[src/rtl/fetch_pc_unit.sv]
// Program counter and fetch control in front of a 1-cycle-latency instruction memory.
// Latency: pc is combinational; fetch_pc/fetch_valid describe the memory output one cycle after pc.
// Backpressure: stall with a valid instruction re-presents the held address so the memory output stays put.
module fetch_pc_unit #(
    parameter int ADDRESS_WIDTH = 5,
    parameter int LAST_ADDR     = 32,
    parameter int RESET_PC      = 0
) (
    input  logic                     clk,
    input  logic                     rst,
    input  logic                     stall,
    input  logic                     redirect_valid,
    input  logic [ADDRESS_WIDTH:0]   redirect_target,
    input  logic                     halt_req,
    output logic [ADDRESS_WIDTH:0]   pc,
    output logic [ADDRESS_WIDTH:0]   fetch_pc,
    output logic                     fetch_valid,
    output logic                     halted,
    output logic                     addr_error
);

    localparam int PW = ADDRESS_WIDTH + 1;
    localparam logic [PW-1:0] LAST  = PW'(LAST_ADDR);
    localparam logic [PW-1:0] START = PW'(RESET_PC);

    typedef enum logic [1:0] {
        RUN    = 2'd0,
        DRAIN  = 2'd1,
        HALTED = 2'd2
    } state_t;

    state_t          state;
    logic [PW-1:0]   pc_q;
    logic            hold;

    // A stall only matters when there is a real instruction to hold.
    assign hold   = stall & fetch_valid;
    assign halted = (state == HALTED);
    assign pc     = (hold || state == DRAIN) ? fetch_pc : pc_q;

    always_ff @(posedge clk) begin
        if (rst) begin
            pc_q        <= START;
            fetch_pc    <= '0;
            fetch_valid <= 1'b0;
            state       <= RUN;
            addr_error  <= 1'b0;
        end else begin
            case (state)
                RUN, DRAIN: begin
                    if (halt_req) begin
                        state       <= HALTED;
                        fetch_valid <= 1'b0;
                    end else if (redirect_valid) begin
                        // The memory already sampled the old pc, so one squash bubble follows.
                        fetch_valid <= 1'b0;
                        if (redirect_target <= LAST) begin
                            pc_q  <= redirect_target;
                            state <= RUN;
                        end else begin
                            state      <= HALTED;
                            addr_error <= 1'b1;
                        end
                    end else if (hold) begin
                        state <= state;
                    end else if (state == RUN) begin
                        fetch_pc    <= pc_q;
                        fetch_valid <= 1'b1;
                        if (pc_q < LAST) begin
                            pc_q <= pc_q + PW'(1);
                        end else begin
                            state <= DRAIN;
                        end
                    end else begin
                        state       <= HALTED;
                        fetch_valid <= 1'b0;
                    end
                end
                HALTED: begin
                    fetch_valid <= 1'b0;
                end
                default: begin
                    state       <= HALTED;
                    fetch_valid <= 1'b0;
                end
            endcase
        end
    end

endmodule

[config.mk]
export PLATFORM = asap7
export DESIGN_NAME = fetch_pc_unit
export DESIGN_NICKNAME = d
export VERILOG_FILES = /design/src/rtl/fetch_pc_unit.sv
export SDC_FILE = /design/constraint.sdc
export NUM_CORES = 1
export LEC_CHECK = 0
export ABC_AREA = 1
export BUFFER_PORTS_ARGS = -buffer_cell BUFx4_ASAP7_75t_R
export CAP_MARGIN = 20
export CORE_AREA = 1.5 1.5 7.7 7.9
export CORNER = BC
export DETAILED_ROUTE_END_ITERATION = 8
export DIE_AREA = 0 0 9.2 9.4
export GPL_ROUTABILITY_DRIVEN = 0
export GPL_TIMING_DRIVEN = 0
export PLACE_DENSITY_LB_ADDON = 0.08
export REMOVE_ABC_BUFFERS = 1
export SYNTH_ARGS = -nofsm -noshare
export SYNTH_HDL_FRONTEND = slang
export SYNTH_SLANG_ARGS = --single-unit
[constraint.sdc]
# times in ps, capacitances in fF
create_clock -name clk -period 183 [get_ports clk]
set_clock_uncertainty 15 [all_clocks]
set_input_delay 18.3 -clock clk [delete_from_list [all_inputs] [get_ports clk]]
set_output_delay 18.3 -clock clk [all_outputs]
set_load 1 [all_outputs]
==> reports/results.ini <==
[routing]
wl_m4_um=17
post_route_drc_violation_count=0
routed_wire_length_per_instance_um=1.40
route.final.wire_length_um=306
m3_wirelength_from_detailed_routing_um=145
m2Wirelength_um=129
routed-via-count=1180
final_antenna_net_count=0
avgViaCountPerCell=5.41
drt_first_iter_violations=15
first_pass_iteration_count_of_the_detailed_router=2

[pwr]
power.net_switching_uw=130
combinationalPowerShare_pct=37.6
seqPwrFrac_pct=41.6
clock_power_share_pct=20.8
internal_power_uw=255
switching_share_pct=33.9
power-per-cell-area_mw_per_mm2=18100
irDropWorstVdd_mv=4.28
total_leakage_power_uw=0.0135

[die]
rows=23
die-area_um2=86.5
vert_die_dim_um=9.40
io-pin-count=26
chipWidth_um=9.20
core_region_area_um2=38.2
initial_core_utilization_pct=42.7

[setup_path]
crit_path_top_delay_cell=DFFHQNx1_ASAP7_75t_R
path_class=reg2out
reg2reg_slack_ps=-3
critical_path.cell_chain=NOR2x2, AO21x2, NOR2x1, AO21x1, BUFx4f
critical_path_required_ps=150
cp_slowest_stage_delay_ps=48
worstSetupStartpointType=register
setup.worst_path.end_class=output pin
crit_fanout=6
arrival_time_at_the_worst_endpoint_ps=161
r2r-end=pc_q[4]
r2r.worst_path.cells=7
worst_r2r_startpoint=state[1]

[clocking]
cts_num_sinks=16
cts_made_buffers=3
tritoncts=done
clk_path_buf_depth=2
htree_levels=1
cts.root.buffer_cell=BUFx2_ASAP7_75t_R
clock_slew_seen_by_the_registers_of_the_worst_setup_and_hold_paths_ps=22
clk_latency_ps=33

[synthesis]
synth_cells=138
syn-cell-area_um2=16.3
yosys-top-cells-area=DFFHQNx1_ASAP7_75t_R 29%, AO21x1_ASAP7_75t_R 10%, NOR2x1_ASAP7_75t_R 9.6%
synth_cell_type_count=24
post-synth-top-area-cell=DFFHQNx1_ASAP7_75t_R
ys_seq_area_share_pct=28.6
yosys.area.top_type_share_pct=28.6
post_synthesis_area_per_instance_um2=0.118
synth.ff_latch_count=16
synth.yosys.warnings=1

[hold_path]
min_path_type=in2reg
hold-path-cell-count=4
hold_path.startpoint=rst
hold-path-endpoint=fetch_pc[2]

[sta]
max_transition_margin_pct=83.6
final_period_minus_worst_setup_slack_ps=194
fin_ws_ps=-11.3
layout_worst_path_cycle_share_pct=106
finalSetupTns_ps=-63.9
final-hold-violation-count=0
final_setup_violations=9
grt_setup_unrepaired=true
max_clock_freq_mhz=5150
slew_viol_final=0
tightestPinTransition_ps=52.6

[place]
dp_hpwl_um=242
io_buffer_count=25
dp_worst_setup_slack_ps=-10.6

[finish]
postLayoutCoreUtil_pct=55.8
most-common-layout-cells=19 x AO21x1_ASAP7_75t_R, 19 x BUFx4_ASAP7_75t_R, 18 x INVx1_ASAP7_75t_R, 15 x NOR2x1_ASAP7_75t_R, 15 x DFFHQNx1_ASAP7_75t_R
insertedDiodeCount=0
drive_above_1_share_pct=41.9
layout_area_growth_over_synthesis_pct=30.6
finalNetCount=184

[global_route]
global_route_wire_length_before_repair_um=501
sum_of_overflow_across_all_layers_after_global_routing=0
groute.usage.overall_pct=4.46
grt_start_max_net_pins=11
grt_pass1_vias=1137

[run]
cap_viol_max_count=0

[outcome]
status=complete, but fails checks
failed_checks=setup timing

[kinds of logic after synthesis]
logic type	share of synthesized area, %
compound gates	26.3
xor+xnor	2.95
flops	28.6
buf+inv	9.55
simple gates	32.6
[cells in the mapped netlist]
cell type             count
AOI21x1_ASAP7_75t_R      12
OA21x2_ASAP7_75t_R        1
AO21x1_ASAP7_75t_R       19
NAND2x1_ASAP7_75t_R      11
INVx2_ASAP7_75t_R         1
DFFHQNx1_ASAP7_75t_R     16
INVx1_ASAP7_75t_R        18
NAND3x1_ASAP7_75t_R       1
NOR2x2_ASAP7_75t_R        6
NOR3x2_ASAP7_75t_R        1
BUFx3_ASAP7_75t_R         3
INVx4_ASAP7_75t_R         1
AO21x2_ASAP7_75t_R        2
AND3x1_ASAP7_75t_R        1
NAND2x2_ASAP7_75t_R       3
NOR3x1_ASAP7_75t_R        2
BUFx6f_ASAP7_75t_R        1
XOR2x2_ASAP7_75t_R        3
AND2x2_ASAP7_75t_R        7
BUFx2_ASAP7_75t_R         1
INVx3_ASAP7_75t_R         2
NOR2x1_ASAP7_75t_R       18
OAI21x1_ASAP7_75t_R       7
OA211x2_ASAP7_75t_R       1
[per-stage QoR]
| step | instance area, µm² | total power, µW | cells | hold slack, ps |
|---|---|---|---|---|
| 3_3_place_gp | 19.7 | 296 | 204 | 20.9 |
| 4_1_cts | 20.9 | 382 | 215 | 2.70 |
| 3_5_place_dp | 19.7 | 297 | 204 | 21.1 |
| 2_1_floorplan | 15.8 | 258 | 133 | -1.97 |
| 5_1_grt | 21.3 | 397 | 218 | 3.30 |
| 6_report | 21.3 | 385 | 218 | 3.95 |
[worst max path at each step]
stage / endpoint / cells after the start / from / slack [ps]
after floorplan: fetch_pc[5] / 7 / state[1] / 11
after global placement: pc[4] / 5 / state[0] / -8
after detailed placement: pc[4] / 5 / state[0] / -11
after CTS: pc[4] / 5 / fetch_valid / -12
after global routing: pc[4] / 5 / fetch_valid / -17
final: pc[4] / 5 / fetch_valid / -11
[critical path, delay by kind of cell (launching register included)]
family / cells / cell delay, ps
DFF: 1 / 48
AOI/OAI and AO/OA: 2 / 43
and+or+nand+nor: 2 / 23
buffers and inverters: 1 / 13
[power by group through the flow]
stage	sequential [µW]	clock (µW)	combinational [µW]
after CTS	160	81.8	140
after global placement	166	0	130
after global routing	161	84.9	151
after detailed placement	167	0	131
final	160	80.0	145
after floorplan	165	0	93.1
[what timing repair did]
item / CTS / global route
pin swaps: 3 / 4
setup buffers: 4 / 3
gates resized for setup: 10 / 2
endpoints found under the setup margin: 6 / 14
hold buffers: 2 / 0
cloned: 1 / 0
hold endpoints to repair: 10 / 0
[cell type report]
class | count | area (µm²)
Multi-Input combinational cell | 96 | 10.4
Tap cell | 46 | 1.34
Clock buffer | 4 | 0.335
Fill cell | 230 | 16.9
Inverter | 22 | 1.08
Timing Repair Buffer | 34 | 3.46
Sequential cell | 16 | 4.68
[per-layer routing]
layer / part of all wire, % / vias up / track usage, %
M3: 47 / 39 / 9.13
M6: 0 / 0 / 0
M4: 5.6 / 15 / 1.85
M1: - / 503 / -
M2: 42 / 623 / 8.90
M5: 4.6 / 0 / 1.76
M7: 0 / - / 0
[registers in the layout (all words and copies together), names as in the netlist]
register,flops
fetch_pc,6
pc_q,6
state,2
addr_error,1
fetch_valid,1
Note: power is estimated with default switching activity, not from simulation.
